**config.mk**
```make
export PLATFORM = asap7
export DESIGN_NAME = pipelined_cpa
export DESIGN_NICKNAME = d
export VERILOG_FILES = /design/src/rtl/pipelined_cpa.sv
export SDC_FILE = /design/constraint.sdc
export NUM_CORES = 1
export LEC_CHECK = 0
export BUFFER_PORTS_ARGS = -buffer_cell BUFx4_ASAP7_75t_R
export CAP_MARGIN = 5
export CORE_ASPECT_RATIO = 1.1
export CORE_MARGIN = 1
export CORE_UTILIZATION = 58
export CORNER = BC
export CTS_BUF_LIST = BUFx4_ASAP7_75t_R BUFx8_ASAP7_75t_R BUFx16f_ASAP7_75t_R
export DETAILED_ROUTE_END_ITERATION = 12
export MAX_ROUTING_LAYER = M5
export PLACE_DENSITY = 0.92
export SLEW_MARGIN = 20
export SYNTH_ARGS = -nofsm -noshare
export SYNTH_HDL_FRONTEND = slang
export SYNTH_SLANG_ARGS = --single-unit
```
**constraint.sdc**
```tcl
# times in ps, capacitances in fF
create_clock -name clk -period 300 [get_ports clk]
set_input_delay 30 -clock clk [delete_from_list [all_inputs] [get_ports clk]]
set_output_delay 30 -clock clk [all_outputs]
set_load 10 [all_outputs]
```
**src/rtl/pipelined_cpa.sv**
```systemverilog
// Pipelined carry-propagate adder/subtractor.
// Each stage resolves one SEG-bit slice of the carry chain. Operand bits for
// the upper slices travel forward with the partial sum, so every bit of a
// result leaves the last stage on the same cycle. One global advance signal
// moves the whole pipeline or freezes it.
module pipelined_cpa #(
    parameter int WIDTH = 16,
    parameter int SEG   = 4
) (
    input  logic             clk,
    input  logic             rst_n,
    input  logic             in_valid,
    output logic             in_ready,
    input  logic [WIDTH-1:0] a,
    input  logic [WIDTH-1:0] b,
    input  logic             cin,
    input  logic             sub,
    output logic             out_valid,
    input  logic             out_ready,
    output logic [WIDTH-1:0] sum,
    output logic             cout,
    output logic             ovf
);
    // WIDTH must be an integer multiple of SEG.
    localparam int STAGES = WIDTH / SEG;

    // One slice of the ripple chain: SEG-bit add with carry in, carry out on top.
    function automatic logic [SEG:0] seg_add(input logic [SEG-1:0] x,
                                             input logic [SEG-1:0] y,
                                             input logic           c);
        return {1'b0, x} + {1'b0, y} + {{SEG{1'b0}}, c};
    endfunction

    // Pipeline state, one entry per stage. r_b holds the effective operand
    // (already inverted for subtract), so the mode needs no further tracking.
    logic [WIDTH-1:0]  r_a   [STAGES];
    logic [WIDTH-1:0]  r_b   [STAGES];
    logic [WIDTH-1:0]  r_sum [STAGES];
    logic              r_cry [STAGES];
    logic [STAGES-1:0] r_vld;
    logic              r_ovf;

    // Per-stage inputs (from the ports for stage 0, else from the prior stage)
    // and the next-state values each stage computes.
    logic [WIDTH-1:0]  w_src_a [STAGES];
    logic [WIDTH-1:0]  w_src_b [STAGES];
    logic [WIDTH-1:0]  w_src_s [STAGES];
    logic              w_src_c [STAGES];
    logic [SEG:0]      w_seg   [STAGES];
    logic [WIDTH-1:0]  w_nsum  [STAGES];
    logic              w_ncry  [STAGES];
    logic              w_novf;
    logic              w_adv;

    // Whole pipeline moves whenever the output slot is empty or being taken.
    assign w_adv     = !r_vld[STAGES-1] || out_ready;
    assign in_ready  = w_adv;
    assign out_valid = r_vld[STAGES-1];
    assign sum       = r_sum[STAGES-1];
    assign cout      = r_cry[STAGES-1];
    assign ovf       = r_ovf;

    // Slice arithmetic: stage k fills bits [k*SEG +: SEG] of the partial sum.
    always_comb begin
        w_src_a[0] = a;
        w_src_b[0] = sub ? ~b : b;
        w_src_c[0] = cin ^ sub;
        w_src_s[0] = '0;
        for (int k = 1; k < STAGES; k++) begin
            w_src_a[k] = r_a[k-1];
            w_src_b[k] = r_b[k-1];
            w_src_c[k] = r_cry[k-1];
            w_src_s[k] = r_sum[k-1];
        end
        for (int k = 0; k < STAGES; k++) begin
            w_seg[k]  = seg_add(w_src_a[k][k*SEG +: SEG], w_src_b[k][k*SEG +: SEG], w_src_c[k]);
            w_nsum[k] = w_src_s[k];
            w_nsum[k][k*SEG +: SEG] = w_seg[k][SEG-1:0];
            w_ncry[k] = w_seg[k][SEG];
        end
        // Signed overflow: effective operands agree in sign, result does not.
        w_novf = (w_src_a[STAGES-1][WIDTH-1] == w_src_b[STAGES-1][WIDTH-1]) &&
                 (w_nsum[STAGES-1][WIDTH-1] != w_src_a[STAGES-1][WIDTH-1]);
    end

    // Shift every stage together on advance; reset clears valids and the visible outputs.
    always_ff @(posedge clk) begin
        if (!rst_n) begin
            r_vld           <= '0;
            r_sum[STAGES-1] <= '0;
            r_cry[STAGES-1] <= 1'b0;
            r_ovf           <= 1'b0;
        end else if (w_adv) begin
            r_vld[0] <= in_valid;
            for (int k = 1; k < STAGES; k++) begin
                r_vld[k] <= r_vld[k-1];
            end
            for (int k = 0; k < STAGES; k++) begin
                r_a[k]   <= w_src_a[k];
                r_b[k]   <= w_src_b[k];
                r_sum[k] <= w_nsum[k];
                r_cry[k] <= w_ncry[k];
            end
            r_ovf <= w_novf;
        end
    end

endmodule

```
**asap7_excerpts/config.mk**
```make
# From asap7/config.mk (excerpt)
# A value set with ?= is a default, which the design's own settings replace.
export DONT_USE_CELLS          = *x1p*_ASAP7* *xp*_ASAP7*
export DONT_USE_CELLS          += SDF* ICG*
export IO_PLACER_H             ?= M4
export IO_PLACER_V             ?= M5
export PLACE_DENSITY ?= 0.60
export MIN_ROUTING_LAYER       ?= M2
export MIN_CLK_ROUTING_LAYER   ?= M4
export MAX_ROUTING_LAYER       ?= M7
```
**asap7_excerpts/tech.lef**
```lef
# From asap7/lef/asap7_tech_1x_201209.lef (excerpt)
LAYER M1
  TYPE ROUTING ;
  DIRECTION VERTICAL ;
  PITCH 0.036 ;
  WIDTH 0.018 ;
END M1
LAYER M2
  TYPE ROUTING ;
  DIRECTION HORIZONTAL ;
  WIDTH 0.018 ;
  PITCH 0.045 0.036 ;
END M2
LAYER M3
  TYPE ROUTING ;
  DIRECTION VERTICAL ;
  PITCH 0.036 ;
  WIDTH 0.018 ;
END M3
LAYER M4
  TYPE ROUTING ;
  DIRECTION HORIZONTAL ;
  PITCH 0.048 ;
  WIDTH 0.024 ;
END M4
LAYER M5
  TYPE ROUTING ;
  DIRECTION VERTICAL ;
  PITCH 0.048 ;
  WIDTH 0.024 ;
END M5
LAYER M6
  TYPE ROUTING ;
  DIRECTION HORIZONTAL ;
  PITCH 0.064 ;
  WIDTH 0.032 ;
END M6
LAYER M7
  TYPE ROUTING ;
  DIRECTION VERTICAL ;
  PITCH 0.064 ;
  WIDTH 0.032 ;
  TYPE ROUTING ;
  DIRECTION VERTICAL ;
END M7
# From asap7/lef/asap7sc7p5t_28_R_1x_220121a.lef (excerpt)
SITE asap7sc7p5t
  CLASS CORE ;
  SIZE 0.054 BY 0.270 ;
END asap7sc7p5t
```
**asap7_excerpts/setRC.tcl**
```tcl
# From asap7/setRC.tcl (excerpt)
# kohm/um and fF/um, for estimates until the routed wires are extracted.
set_layer_rc -layer M2 -resistance 4.62311E-02 -capacitance 1.84542E-01
set_layer_rc -layer M3 -resistance 3.63251E-02 -capacitance 1.53955E-01
set_layer_rc -layer M4 -resistance 2.03083E-02 -capacitance 1.89434E-01
set_layer_rc -layer M5 -resistance 1.93005E-02 -capacitance 1.71593E-01
set_layer_rc -layer M6 -resistance 1.18619E-02 -capacitance 1.76146E-01
set_layer_rc -layer M7 -resistance 1.25311E-02 -capacitance 1.47030E-01
set_wire_rc -signal -resistance 3.23151E-02 -capacitance 1.73323E-01
set_wire_rc -clock -resistance 5.13971E-02 -capacitance 1.44549E-01
```
**asap7_excerpts/cells.lib**
```liberty
/* An excerpt, not the whole library; the values are those that the flow read. Cells: for some kinds
   of gate, the type with the most instances after synthesis (run 1). It also covers part of the
   worst setup path after synthesis (run 1). Delay tables are given for some arcs of that path, cut
   to the rows and columns near its slews and loads. Of an arc's conditions, only those that set its
   delay on the path are kept. The other tables are samples, cut to their first index points. Units
   and nominal conditions, the same in each file, are given once. Other cells, attributes and tables
   are omitted. */
/* asap7/lib/NLDM/asap7sc7p5t_AO_RVT_FF_nldm_211120.lib.gz */
library (asap7sc7p5t_AO_RVT_FF_nldm_211120) {
  delay_model : table_lookup;
  capacitive_load_unit (1,ff);
  leakage_power_unit : "1pW";
  time_unit : "1ps";
  voltage_unit : "1V";
  nom_temperature : 0;
  nom_voltage : 0.77;
  operating_conditions (PVT_0P77V_0C) {
    process : 1;
    temperature : 0;
    voltage : 0.77;
  }
  lu_table_template (delay_template_7x7_x1) {
    variable_1 : input_net_transition;
    variable_2 : total_output_net_capacitance;
  }
  cell (AO221x1_ASAP7_75t_R) {
    area : 0.1458;
    pin (Y) {
      direction : output;
      function : "(A1 * A2) + (B1 * B2) + (C)";
      timing () {
        related_pin : "C";
        timing_sense : positive_unate;
        timing_type : combinational;
        when : "(A1 * !A2 * B1 * !B2)";
        cell_fall (delay_template_7x7_x1) {
          index_1 ("5, 10");
          index_2 ("0.72, 1.44");
          values ( \
            "20.9785, 23.5442", \
            "22.1031, 24.6781" \
          );
        }
      }
    }
    pin (A1) {
      direction : input;
      capacitance : 0.524398;
      rise_capacitance : 0.51688;
      fall_capacitance : 0.524398;
    }
    pin (A2) {
      direction : input;
      capacitance : 0.490212;
      rise_capacitance : 0.487368;
      fall_capacitance : 0.490212;
    }
    pin (B1) {
      direction : input;
      capacitance : 0.570435;
      rise_capacitance : 0.570421;
      fall_capacitance : 0.570435;
    }
    pin (B2) {
      direction : input;
      capacitance : 0.537586;
      rise_capacitance : 0.537586;
      fall_capacitance : 0.532511;
    }
    pin (C) {
      direction : input;
      capacitance : 0.534412;
      rise_capacitance : 0.526688;
      fall_capacitance : 0.534412;
    }
  }
}
/* asap7/lib/NLDM/asap7sc7p5t_INVBUF_RVT_FF_nldm_220122.lib.gz */
library (asap7sc7p5t_INVBUF_RVT_FF_nldm_211120) {
  lu_table_template (delay_template_7x7_x1) {
    variable_1 : input_net_transition;
    variable_2 : total_output_net_capacitance;
  }
  cell (BUFx2_ASAP7_75t_R) {
    area : 0.0729;
    leakage_power () {
      value : 86.9786;
    }
    pin (Y) {
      direction : output;
      function : "A";
      timing () {
        related_pin : "A";
        timing_sense : positive_unate;
        timing_type : combinational;
        cell_fall (delay_template_7x7_x1) {
          index_1 ("10, 20");
          index_2 ("5.76, 11.52");
          values ( \
            "21.0313, 27.9712", \
            "24.1683, 31.066" \
          );
        }
      }
    }
    pin (A) {
      direction : input;
      capacitance : 0.577042;
      rise_capacitance : 0.577042;
      fall_capacitance : 0.576706;
    }
  }
  cell (INVx1_ASAP7_75t_R) {
    area : 0.04374;
    leakage_power () {
      value : 32.6162;
    }
    pin (Y) {
      direction : output;
      function : "!A";
      timing () {
        related_pin : "A";
        timing_sense : negative_unate;
        timing_type : combinational;
        cell_fall (delay_template_7x7_x1) {
          index_1 ("20, 40, 80");
          index_2 ("0.72, 1.44, 2.88");
          values ( \
            "7.4414, 10.1602, 14.3589", \
            "9.35102, 13.0167, 18.6943", \
            "11.6061, 16.525, 24.021" \
          );
        }
      }
    }
    pin (A) {
      direction : input;
      capacitance : 0.683716;
      rise_capacitance : 0.683678;
      fall_capacitance : 0.683716;
    }
  }
}
/* asap7/lib/NLDM/asap7sc7p5t_OA_RVT_FF_nldm_211120.lib.gz */
library (asap7sc7p5t_OA_RVT_FF_nldm_211120) {
  lu_table_template (delay_template_7x7_x1) {
    variable_1 : input_net_transition;
    variable_2 : total_output_net_capacitance;
  }
  cell (OA21x2_ASAP7_75t_R) {
    area : 0.10206;
    pin (Y) {
      direction : output;
      function : "(A1 * B) + (A2 * B)";
      timing () {
        related_pin : "A2";
        timing_sense : positive_unate;
        timing_type : combinational;
        cell_fall (delay_template_7x7_x1) {
          index_1 ("10, 20");
          index_2 ("1.44, 2.88");
          values ( \
            "18.2879, 20.7219", \
            "21.2878, 23.7336" \
          );
        }
      }
    }
    pin (A1) {
      direction : input;
      capacitance : 0.618357;
      rise_capacitance : 0.61012;
      fall_capacitance : 0.618357;
    }
    pin (A2) {
      direction : input;
      capacitance : 0.64849;
      rise_capacitance : 0.64849;
      fall_capacitance : 0.648421;
    }
    pin (B) {
      direction : input;
      capacitance : 0.636321;
      rise_capacitance : 0.636321;
      fall_capacitance : 0.629252;
    }
  }
}
/* asap7/lib/NLDM/asap7sc7p5t_SIMPLE_RVT_FF_nldm_211120.lib.gz */
library (asap7sc7p5t_SIMPLE_RVT_FF_nldm_250407) {
  lu_table_template (delay_template_7x7) {
    variable_1 : input_net_transition;
    variable_2 : total_output_net_capacitance;
  }
  cell (FAx1_ASAP7_75t_R) {
    area : 0.20412;
    pin (CON) {
      direction : output;
      function : "(!A * !B) + (!A * !CI) + (!B * !CI)";
      timing () {
        related_pin : "B";
        timing_sense : negative_unate;
        timing_type : combinational;
        when : "(A * !CI)";
        cell_fall (delay_template_7x7) {
          index_1 ("10, 20, 40");
          index_2 ("1.44, 2.88, 5.76");
          values ( \
            "16.6264, 22.5406, 34.1489", \
            "19.5495, 25.5166, 37.1757", \
            "24.6017, 31.4497, 43.2832" \
          );
        }
      }
    }
    pin (SN) {
      direction : output;
      function : "(A * B * !CI) + (A * !B * CI) + (!A * B * CI) + (!A * !B * !CI)";
    }
    pin (A) {
      direction : input;
      capacitance : 2.04328;
      rise_capacitance : 2.04328;
      fall_capacitance : 2.0414;
    }
    pin (B) {
      direction : input;
      capacitance : 2.24198;
      rise_capacitance : 2.23871;
      fall_capacitance : 2.24198;
    }
    pin (CI) {
      direction : input;
      capacitance : 1.65129;
      rise_capacitance : 1.64904;
      fall_capacitance : 1.65129;
    }
  }
  cell (NAND2x1_ASAP7_75t_R) {
    area : 0.08748;
    cell_leakage_power : 73.0228;
    leakage_power () {
      value : 73.0228;
    }
    pin (Y) {
      direction : output;
      function : "(!A) + (!B)";
    }
    pin (A) {
      direction : input;
      capacitance : 1.07898;
      rise_capacitance : 1.07898;
      fall_capacitance : 1.04531;
    }
    pin (B) {
      direction : input;
      capacitance : 1.08055;
      rise_capacitance : 1.07894;
      fall_capacitance : 1.08055;
    }
  }
}
/* asap7/lib/NLDM/asap7sc7p5t_SEQ_RVT_FF_nldm_220123.lib */
library (asap7sc7p5t_SEQ_RVT_FF_nldm_220123) {
  power_lut_template (passive_power_template_7x1) {
    variable_1 : input_transition_time;
  }
  cell (DFFHQNx1_ASAP7_75t_R) {
    area : 0.2916;
    leakage_power () {
      value : 150.698;
    }
    pin (QN) {
      direction : output;
      function : "IQN";
    }
    pin (CLK) {
      direction : input;
      capacitance : 0.52201;
      rise_capacitance : 0.517449;
      fall_capacitance : 0.52201;
      internal_power () {
        when : "(!D * !QN)";
        fall_power (passive_power_template_7x1) {
          index_1 ("5, 10");
          values ( \
            "0.729938, 0.724046" \
          );
        }
      }
    }
    pin (D) {
      direction : input;
      capacitance : 0.62135;
      rise_capacitance : 0.62135;
      fall_capacitance : 0.619256;
    }
    ff (IQN,IQNN) {
      clocked_on : "CLK";
      next_state : "!D";
    }
  }
}
```
; The excerpt's cells in the synthesized netlist (run 1)
[synth_cells_by_type]
columns = cell_type, count, total_area_um2
row1 = DFFHQNx1, 97, 28.285
row2 = INVx1, 56, 2.449
row3 = NAND2x1, 48, 4.199
row4 = BUFx2, 36, 2.624
row5 = OA21x2, 34, 3.470
row6 = FAx1, 11, 2.245
row7 = AO221x1, 1, 0.146
row8 = types not in the excerpt (19), 170, 18.881
row9 = total, 453, 62.300

; Cell delays on the worst setup path before layout (run 1)
; No wires, ideal clock.
[synth_path_start]
path_type = input to register
port_arrival_ps = 30.0
[synth_path_arcs]
columns = cell_type, pins, edges, input_transition_ps, output_load_fF, arc_delay_ps, t_out_ps
row1 = BUFx6f, A -> Y, fall -> fall, 0.0, 9.03, 13.1, 43.1
row2 = BUFx2, A -> Y, fall -> fall, 11.0, 10.13, 26.6, 69.8
row3 = XNOR2x2, A -> Y, fall -> rise, 27.8, 2.24, 26.3, 96.1
row4 = FAx1, B -> CON, rise -> fall, 11.6, 2.34, 20.8, 116.8
row5 = FAx1, CI -> CON, fall -> rise, 31.8, 1.70, 26.8, 143.6
row6 = INVx1, A -> Y, rise -> fall, 39.0, 1.14, 11.4, 155.0
row7 = OA21x2, A2 -> Y, fall -> fall, 14.1, 0.53, 18.0, 172.9
row8 = AO221x1, C -> Y, fall -> fall, 5.9, 0.43, 20.2, 193.1
row9 = OA211x2, B -> Y, fall -> fall, 7.4, 0.63, 24.7, 217.8
row10 = AO21x1, B -> Y, fall -> fall, 9.2, 0.62, 15.6, 233.4
[synth_capture]
t_arrival_ps = 233.4
required_ps = 292.2
path_slack_ps = 58.8

==> results of run 1 <==
[per-stage QoR]
stage	util	cell area, um2
after global routing	0.678	70.1
after detailed placement	0.653	67.5
after global placement	0.653	67.5
final	0.678	70.1
after CTS	0.678	70.1
after floorplan	-	62.3
[cell type report]
cell class,count,area (um2),share of cell area
timing repair buffer,72,7.04,0.100
clock buffer,12,1.59,0.0227
clock inverter,4,0.262,0.00374
sequential,97,28.3,0.403
tap,78,2.27,0.0324
inverter,56,2.46,0.0351
multi-input combinational,257,28.2,0.402
[worst max-delay path, stage by stage, from the launching register on]
cell and delay, ps:
DFFHQNx1_ASAP7_75t_R 46, NOR2x2_ASAP7_75t_R 20, INVx2_ASAP7_75t_R 15, BUFx3_ASAP7_75t_R 54, BUFx4_ASAP7_75t_R 46
[metal layers]
layer / up-vias / track usage
M1: 1494 / -
M2: 1918 / 0.176
M3: 157 / 0.132
M4: 24 / 0.0219
M5: 0 / 0.0255
M6: 0 / -
M7: - / -
[flip-flops by register name, summed over array words and instances (netlist names)]
signal and flops:
ovf 1, r_b 24, r_cry 4, r_sum 40, r_vld 4, r_a 24
[power by group through the flow]
| stage | Sequential [W] | Clock (W) | Combinational (W) |
|---|---|---|---|
| final | 0.000702 | 0.000298 | 0.000450 |
| after global routing | 0.000708 | 0.000312 | 0.000469 |
| after CTS | 0.000703 | 0.000300 | 0.000452 |
| after detailed placement | 0.000722 | 0 | 0.000448 |
| after global placement | 0.000720 | 0 | 0.000441 |
| after floorplan | 0.000715 | 0 | 0.000396 |
[worst paths after layout]
check	start	end	slack (ps)
worst max-delay path	r_vld[3]	in_ready	26
worst min-delay path	in_valid	r_vld[0]	6
worst max register to register	r_a[2][12]	r_sum[0][63]	93
worst min register to register	r_sum[0][2]	r_sum[0][2]	35
[synthesized netlist by cell type]
| cell type | number |
|---|---|
| DFFHQNx1_ASAP7_75t_R | 97 |
| INVx1_ASAP7_75t_R | 56 |
| NAND2x1_ASAP7_75t_R | 48 |
| BUFx2_ASAP7_75t_R | 36 |
| OA21x2_ASAP7_75t_R | 34 |
| AND3x1_ASAP7_75t_R | 33 |
| AOI21x1_ASAP7_75t_R | 26 |
| OA211x2_ASAP7_75t_R | 22 |
| AO21x1_ASAP7_75t_R | 19 |
| NOR2x1_ASAP7_75t_R | 18 |
| XOR2x2_ASAP7_75t_R | 14 |
| XNOR2x2_ASAP7_75t_R | 12 |
| FAx1_ASAP7_75t_R | 11 |
| MAJx2_ASAP7_75t_R | 6 |
| BUFx3_ASAP7_75t_R | 5 |
| OR3x1_ASAP7_75t_R | 3 |
| AND2x2_ASAP7_75t_R | 2 |
| BUFx6f_ASAP7_75t_R | 2 |
| OR2x2_ASAP7_75t_R | 2 |
| AO221x1_ASAP7_75t_R | 1 |
| AO221x2_ASAP7_75t_R | 1 |
| AO32x1_ASAP7_75t_R | 1 |
| NAND2x2_ASAP7_75t_R | 1 |
| NOR2x2_ASAP7_75t_R | 1 |
| OAI21x1_ASAP7_75t_R | 1 |
| XNOR2x1_ASAP7_75t_R | 1 |
[logic make-up (layout without fill, tap and decap cells)]
logic type	Yosys count	after routing	share of synthesized area
DFF	97	97	0.454
xor gates and xnor gates	27	27	0.0697
adders and majority gates	17	17	0.0487
buffers and inverters	99	144	0.0931
and+or+nand+nor	108	108	0.154
AOI/OAI and AO/OA	105	105	0.181
[what timing repair did]
| item | in CTS | in global routing |
|---|---|---|
| endpoints found under the hold margin | 10 | 0 |
| setup buffers | 0 | 0 |
| resized for setup | 0 | 0 |
| hold buffers | 10 | 0 |
| setup endpoints to repair | 0 | 0 |
==> results_tabular.tex, run 1 <==
\begin{tabular}{lr}
\hline
Metric & Value \\
\hline
\multicolumn{2}{l}{\textbf{Floorplanning}} \\
\quad Count of boundary I/O pins & 58 \\
\quad Horizontal extent of the die & 11.9 um \\
\quad Vert. Die Dim & 12.9 um \\
\quad Initial core utilization & 0.602 \\
\quad Core Footprint & 103 um2 \\
\quad Placement Rows & 39 \\
\quad Die footprint & 153 um2 \\
\multicolumn{2}{l}{\textbf{Drt}} \\
\quad Detail-routed via count per cell & 6.24 \\
\quad Total number of vias & 3,593 \\
\quad Amount of wire on M3 after detailed routing & 394 um \\
\quad Total routed wire length on the M2 layer & 352 um \\
\quad Uppermost metal layer occupied by signal nets & M5 \\
\quad Iteration count of the initial detailed-routing pass & 3 \\
\quad Number of nets still failing antenna checks after routing & 0 \\
\quad Routed wire per std cell & 1.45 um \\
\quad Number of design rule violations left after detail routing & 0 \\
\quad Initial DRC count & 118 \\
\quad Final WL & 836 um \\
\quad M4 WL & 63 um \\
\multicolumn{2}{l}{\textbf{Hold path}} \\
\quad Worst min-delay path category & in2reg \\
\quad Number of cells traversed by the worst hold path & 2 \\
\multicolumn{2}{l}{\textbf{Timing}} \\
\quad Worst hold slack across all endpoints & 6.43 ps \\
\quad Final critical-path required period & 274 ps \\
\quad Normalized max-slew margin & 0.596 \\
\quad Fin. Hold Viols & 0 \\
\quad Top achievable clock speed & 3640 MHz \\
\quad Clk\_skew & 2.74 ps \\
\quad Unrepaired setup endpoints after global routing & no \\
\quad Final slew viol count & 0 \\
\quad Setup tns final & 0 ps \\
\quad Final clock period utilization by the worst path & 0.915 \\
\quad Post-route setup slack & 25.5 ps \\
\quad Final count of negative-setup-slack endpoints & 0 \\
\quad Actual slew at the worst max-slew pin & 129 ps \\
\multicolumn{2}{l}{\textbf{Critical path}} \\
\quad Category of the worst setup path capture point & primary output \\
\quad Setup Crit Path Kind & reg2out \\
\quad Worst reg2reg path depth & 8 \\
\quad Required time reported for the critical path endpoint & 270 ps \\
\quad Worst-path fanout max & 62 \\
\quad Data arrival time of the critical path & 244 ps \\
\quad Startpoint class of the critical path & flop \\
\multicolumn{2}{l}{\textbf{Synthesis}} \\
\quad Number of flip-flops and latches in the synthesized netlist & 97 \\
\quad Cell type with the largest total area after synthesis & DFFHQNx1\_ASAP7\_75t\_R \\
\quad Share of the synthesized area in the top cell type & 0.454 \\
\quad Average cell area after synthesis & 0.138 um2 \\
\quad Share of the yosys chip area belonging to registers & 0.454 \\
\quad Number of warnings reported in the yosys synthesis log & 1 \\
\quad Largest cells by area after synthesis & DFFHQNx1\_ASAP7\_75t\_R (45\%), NAND2x1\_ASAP7\_75t\_R (6.7\%), OA21x2\_ASAP7\_75t\_R (5.6\%) \\
\quad Number of distinct library cells after synthesis & 26 \\
\quad Instance count of the mapped netlist & 453 \\
\quad Post-Synthesis Net Count & 502 \\
\quad Synthesized cell area & 62.3 um2 \\
\multicolumn{2}{l}{\textbf{CTS}} \\
\quad Number of H-tree levels & 3 \\
\quad Reg clk slew, reported paths & 20 ps \\
\quad Sinks on the clock net & 97 \\
\quad Clock root buffer & BUFx4\_ASAP7\_75t\_R \\
\quad Buffer depth of the longest clock path & 2 \\
\quad Clock buffers created by TritonCTS & 9 \\
\quad Clk Latency, worst-skew pair & 48 ps \\
\quad CTS tree & built \\
\multicolumn{2}{l}{\textbf{Place}} \\
\quad Number of port buffers & 57 \\
\quad Placed cell count & 550 \\
\quad Final estimated routing congestion in global placement & 0.544 \\
\quad Placement Setup Slack & 60.7 ps \\
\quad Placed wire-length estimate after detailed placement & 616 um \\
\multicolumn{2}{l}{\textbf{Power}} \\
\quad Clock share of power & 0.206 \\
\quad Total power divided by cell area & 20,700 nW/um2 \\
\quad Switching share of total power & 0.308 \\
\quad Reg power frac & 0.484 \\
\quad Largest vdd supply drop & 8590 uV \\
\quad Net switching power of the design & 0.000447 W \\
\quad Sum of internal, switching and leakage power & 0.00145 W \\
\quad Relative contribution of combinational cells to total power & 0.310 \\
\quad Internal & 0.00100 W \\
\quad Lkg Pwr & 43.2 nW \\
\multicolumn{2}{l}{\textbf{Finish}} \\
\quad Proportion of layout cells with a drive suffix above 1 & 0.369 \\
\quad Commonest cells after routing, fill and taps aside & DFFHQNx1\_ASAP7\_75t\_R (97), BUFx4\_ASAP7\_75t\_R (66), INVx1\_ASAP7\_75t\_R (55) \\
\quad Leading cell type in the layout, fill and taps excluded & DFFHQNx1\_ASAP7\_75t\_R \\
\quad Count of inserted antenna diode cells & 0 \\
\quad Final-layout fill cell count & 505 \\
\quad Count of nets after finishing & 542 \\
\quad Cell Count, Final, Fillers Out & 576 \\
\quad Area grow syn2layout & 12.6\% \\
\multicolumn{2}{l}{\textbf{Run status}} \\
\quad Result of the run & completed \\
\multicolumn{2}{l}{\textbf{Job}} \\
\quad Max Cap Violations & 0 \\
\multicolumn{2}{l}{\textbf{Global routing}} \\
\quad First-pass GRT wire length & 1460 um \\
\quad Via count of the first global-routing pass & 3,447 \\
\quad Grt ovf & 0 \\
\quad Largest net degree at the start of global routing & 63 \\
\quad GR Util All Layers & 0.0938 \\
\hline
\end{tabular}
No activity file was read; power rests on OpenSTA's default activity.
==> run 2, diff against run 1 <==
--- a/config.mk
+++ b/config.mk
@@ -6,15 +6,14 @@
 export NUM_CORES = 1
 export LEC_CHECK = 0
 export BUFFER_PORTS_ARGS = -buffer_cell BUFx4_ASAP7_75t_R
-export CAP_MARGIN = 5
 export CORE_ASPECT_RATIO = 1.1
 export CORE_MARGIN = 1
-export CORE_UTILIZATION = 58
+export CORE_UTILIZATION = 60
 export CORNER = BC
 export CTS_BUF_LIST = BUFx4_ASAP7_75t_R BUFx8_ASAP7_75t_R BUFx16f_ASAP7_75t_R
 export DETAILED_ROUTE_END_ITERATION = 12
 export MAX_ROUTING_LAYER = M5
-export PLACE_DENSITY = 0.92
+export PLACE_DENSITY = 0.94
 export SLEW_MARGIN = 20
 export SYNTH_ARGS = -nofsm -noshare
 export SYNTH_HDL_FRONTEND = slang
==> constraint.sdc (replaced) <==
# times in ps, capacitances in fF
create_clock -name clk -period 350 [get_ports clk]
set_input_delay 35 -clock clk [delete_from_list [all_inputs] [get_ports clk]]
set_output_delay 35 -clock clk [all_outputs]
set_load 10 [all_outputs]
==> results_tabular.tex, run 2 (synthesized netlist as in run 1, its figures left out) <==
\begin{tabular}{lr}
\hline
Metric & Value \\
\hline
\multicolumn{2}{l}{\textbf{Run status}} \\
\quad Result of the run & completed \\
\multicolumn{2}{l}{\textbf{CTS}} \\
\quad Post CTS Setup Buffer Count & 0 (unchanged) \\
\quad Clk Latency, worst-skew pair & 48 ps (about the same) \\
\quad Reg clk slew, reported paths & 20 ps (about the same) \\
\quad Post-CTS Resized & 0 (unchanged) \\
\quad Clock root buffer & BUFx4\_ASAP7\_75t\_R \\
\quad Buffer depth of the longest clock path & 2 (unchanged) \\
\quad CTS tree & built \\
\quad Number of H-tree levels & 3 (unchanged) \\
\quad Clock buffers created by TritonCTS & 9 (unchanged) \\
\quad \# hold bufs at CTS & 0 (-10) \\
\quad Sinks on the clock net & 97 (unchanged) \\
\multicolumn{2}{l}{\textbf{Critical path}} \\
\quad Setup Crit Path Kind & reg2out \\
\quad Startpoint class of the critical path & flop \\
\quad Worst reg2reg path depth & 6 (-2) \\
\quad Worst-path fanout max & 36 (-42\%) \\
\quad Data arrival time of the critical path & 254 ps (+9 ps) \\
\quad Crit Reg-Reg Startpoint & r\_vld[3] \\
\quad Category of the worst setup path capture point & primary output \\
\quad Launching element of the worst setup path & r\_vld[3] \\
\quad Required time reported for the critical path endpoint & 315 ps (+45 ps) \\
\multicolumn{2}{l}{\textbf{Drt}} \\
\quad Number of design rule violations left after detail routing & 0 (unchanged) \\
\quad Final WL & 831 um (-0.60\%) \\
\quad Total routed wire length on the M2 layer & 357 um (+1.4\%) \\
\quad Total number of vias & 3,514 (-2.2\%) \\
\quad Initial DRC count & 81 (-31\%) \\
\quad Detail-routed via count per cell & 6.25 (+0.24\%) \\
\quad Number of nets still failing antenna checks after routing & 0 (unchanged) \\
\quad Routed wire per std cell & 1.48 um (+1.9\%) \\
\quad Iteration count of the initial detailed-routing pass & 3 (unchanged) \\
\quad Amount of wire on M3 after detailed routing & 397 um (+0.76\%) \\
\quad M4 WL & 51 um (-19\%) \\
\multicolumn{2}{l}{\textbf{Power}} \\
\quad Largest vdd supply drop & 6060 uV (-29\%) \\
\quad Lkg Pwr & 42.2 nW (-2.3\%) \\
\quad Total power divided by cell area & 17,500 nW/um2 (-15\%) \\
\multicolumn{2}{l}{\textbf{Timing}} \\
\quad Worst hold slack across all endpoints & 3.70 ps (-2.73 ps) \\
\quad Actual slew at the worst max-slew pin & 133 ps (+3.81 ps) \\
\quad Top achievable clock speed & 3460 MHz \\
\quad Final clock period utilization by the worst path & 0.825 \\
\quad Post-route setup slack & 61.1 ps (+35.6 ps) \\
\quad Final slew viol count & 0 (unchanged) \\
\quad Unrepaired setup endpoints after global routing & no \\
\quad Normalized max-slew margin & 0.584 (-0.0119) \\
\quad Final critical-path required period & 289 ps \\
\quad Final count of negative-setup-slack endpoints & 0 (unchanged) \\
\quad Setup tns final & 0 ps (unchanged) \\
\quad Fin. Hold Viols & 0 (unchanged) \\
\quad Clk\_skew & 3.09 ps (+0.356 ps) \\
\multicolumn{2}{l}{\textbf{Hold path}} \\
\quad Worst min-delay path category & in2reg \\
\quad Number of cells traversed by the worst hold path & 2 (unchanged) \\
\quad Source of the worst hold timing path & a[6] \\
\multicolumn{2}{l}{\textbf{Place}} \\
\quad Placed wire-length estimate after detailed placement & 613 um (-0.41\%) \\
\quad Placed cell count & 548 (-0.36\%) \\
\quad Placement Setup Slack & 95.5 ps (+34.8 ps) \\
\quad Final estimated routing congestion in global placement & 0.545 (about the same) \\
\quad Number of port buffers & 57 (unchanged) \\
\multicolumn{2}{l}{\textbf{Finish}} \\
\quad Register bank with the most flops & r\_sum \\
\quad Area grow syn2layout & 10.4\% \\
\quad Leading cell type in the layout, fill and taps excluded & DFFHQNx1\_ASAP7\_75t\_R \\
\quad Proportion of layout cells with a drive suffix above 1 & 0.351 (-0.0182) \\
\quad Final core utilization & 0.676 (-0.00182) \\
\quad Count of nets after finishing & 530 (-2.2\%) \\
\quad Count of inserted antenna diode cells & 0 (unchanged) \\
\quad Cell Count, Final, Fillers Out & 562 (-2.4\%) \\
\quad Commonest cells after routing, fill and taps aside & DFFHQNx1\_ASAP7\_75t\_R (97), BUFx4\_ASAP7\_75t\_R (67), INVx1\_ASAP7\_75t\_R (55) \\
\quad Largest registers ranked by flip-flop count & r\_sum (40), r\_a (24), r\_b (24) \\
\quad Max reg flops & 40 (unchanged) \\
\multicolumn{2}{l}{\textbf{Floorplanning}} \\
\quad Horizontal extent of the die & 11.7 um (-1.4\%) \\
\quad Initial core utilization & 0.612 (+0.0101) \\
\quad Core Footprint & 102 um2 (-1.6\%) \\
\quad Die footprint & 149 um2 (-2.8\%) \\
\quad Count of boundary I/O pins & 58 (unchanged) \\
\quad Vert. Die Dim & 12.7 um (-1.4\%) \\
\quad Placement Rows & 39 (unchanged) \\
\multicolumn{2}{l}{\textbf{Global routing}} \\
\quad First-pass GRT wire length & 1460 um (-0.41\%) \\
\quad Largest net degree at the start of global routing & 56 (-11\%) \\
\quad Via count of the first global-routing pass & 3,360 (-2.5\%) \\
\quad GR Util All Layers & 0.0954 (+0.00166) \\
\quad Grt ovf & 0 (unchanged) \\
\multicolumn{2}{l}{\textbf{Job}} \\
\quad Max Cap Violations & 0 (unchanged) \\
\hline
\end{tabular}
run 2: routing by layer:
layer | share of wire | global-route usage
M5 | 0.030 | 0.0287
M3 | 0.48 | 0.134
M2 | 0.43 | 0.180
M4 | 0.061 | 0.0177
M7 | 0 | -
M6 | 0 | -
run 2: layout make-up:
type / count / area [um2]
timing repair buffer: 60 / 6.14
fill: 483 / 33.0
sequential: 97 / 28.3
tap: 78 / 2.27
clock buffer: 11 / 1.20
inverter: 56 / 2.46
multi-input combinational: 257 / 28.2
clock inverter: 3 / 0.219
run 2: final timing paths:
| check | slack (ps) | endpoint |
|---|---|---|
| worst max register to register | 95 | r_cry[0][1] |
| worst max-delay path | 61 | in_ready |
| worst min register to register | 36 | r_sum[0][2] |
| worst min-delay path | 4 | r_a[0][6] |
run 2: power breakdown:
group | internal, W | total [W] | leakage (nW) | switching [W]
clock network | 0.0000857 | 0.000217 | 1.06 | 0.000131
logic | 0.000196 | 0.000382 | 26.6 | 0.000185
registers | 0.000544 | 0.000603 | 14.5 | 0.0000593
run 2: worst max-delay path, stage by stage (launching register included):
cell and delay, ps:
DFFHQNx1_ASAP7_75t_R 46, NOR2x2_ASAP7_75t_R 20, INVx2_ASAP7_75t_R 42, BUFx3_ASAP7_75t_R 50, BUFx4_ASAP7_75t_R 40
run 2: through the flow:
| stage | power [W] | area, um2 |
|---|---|---|
| final | 0.00120 | 68.8 |
| after detailed placement | 0.00100 | 67.4 |
| after global routing | 0.00124 | 68.8 |
| after floorplan | 0.000953 | 62.3 |
| after CTS | 0.00121 | 68.8 |
| after global placement | 0.000995 | 67.4 |
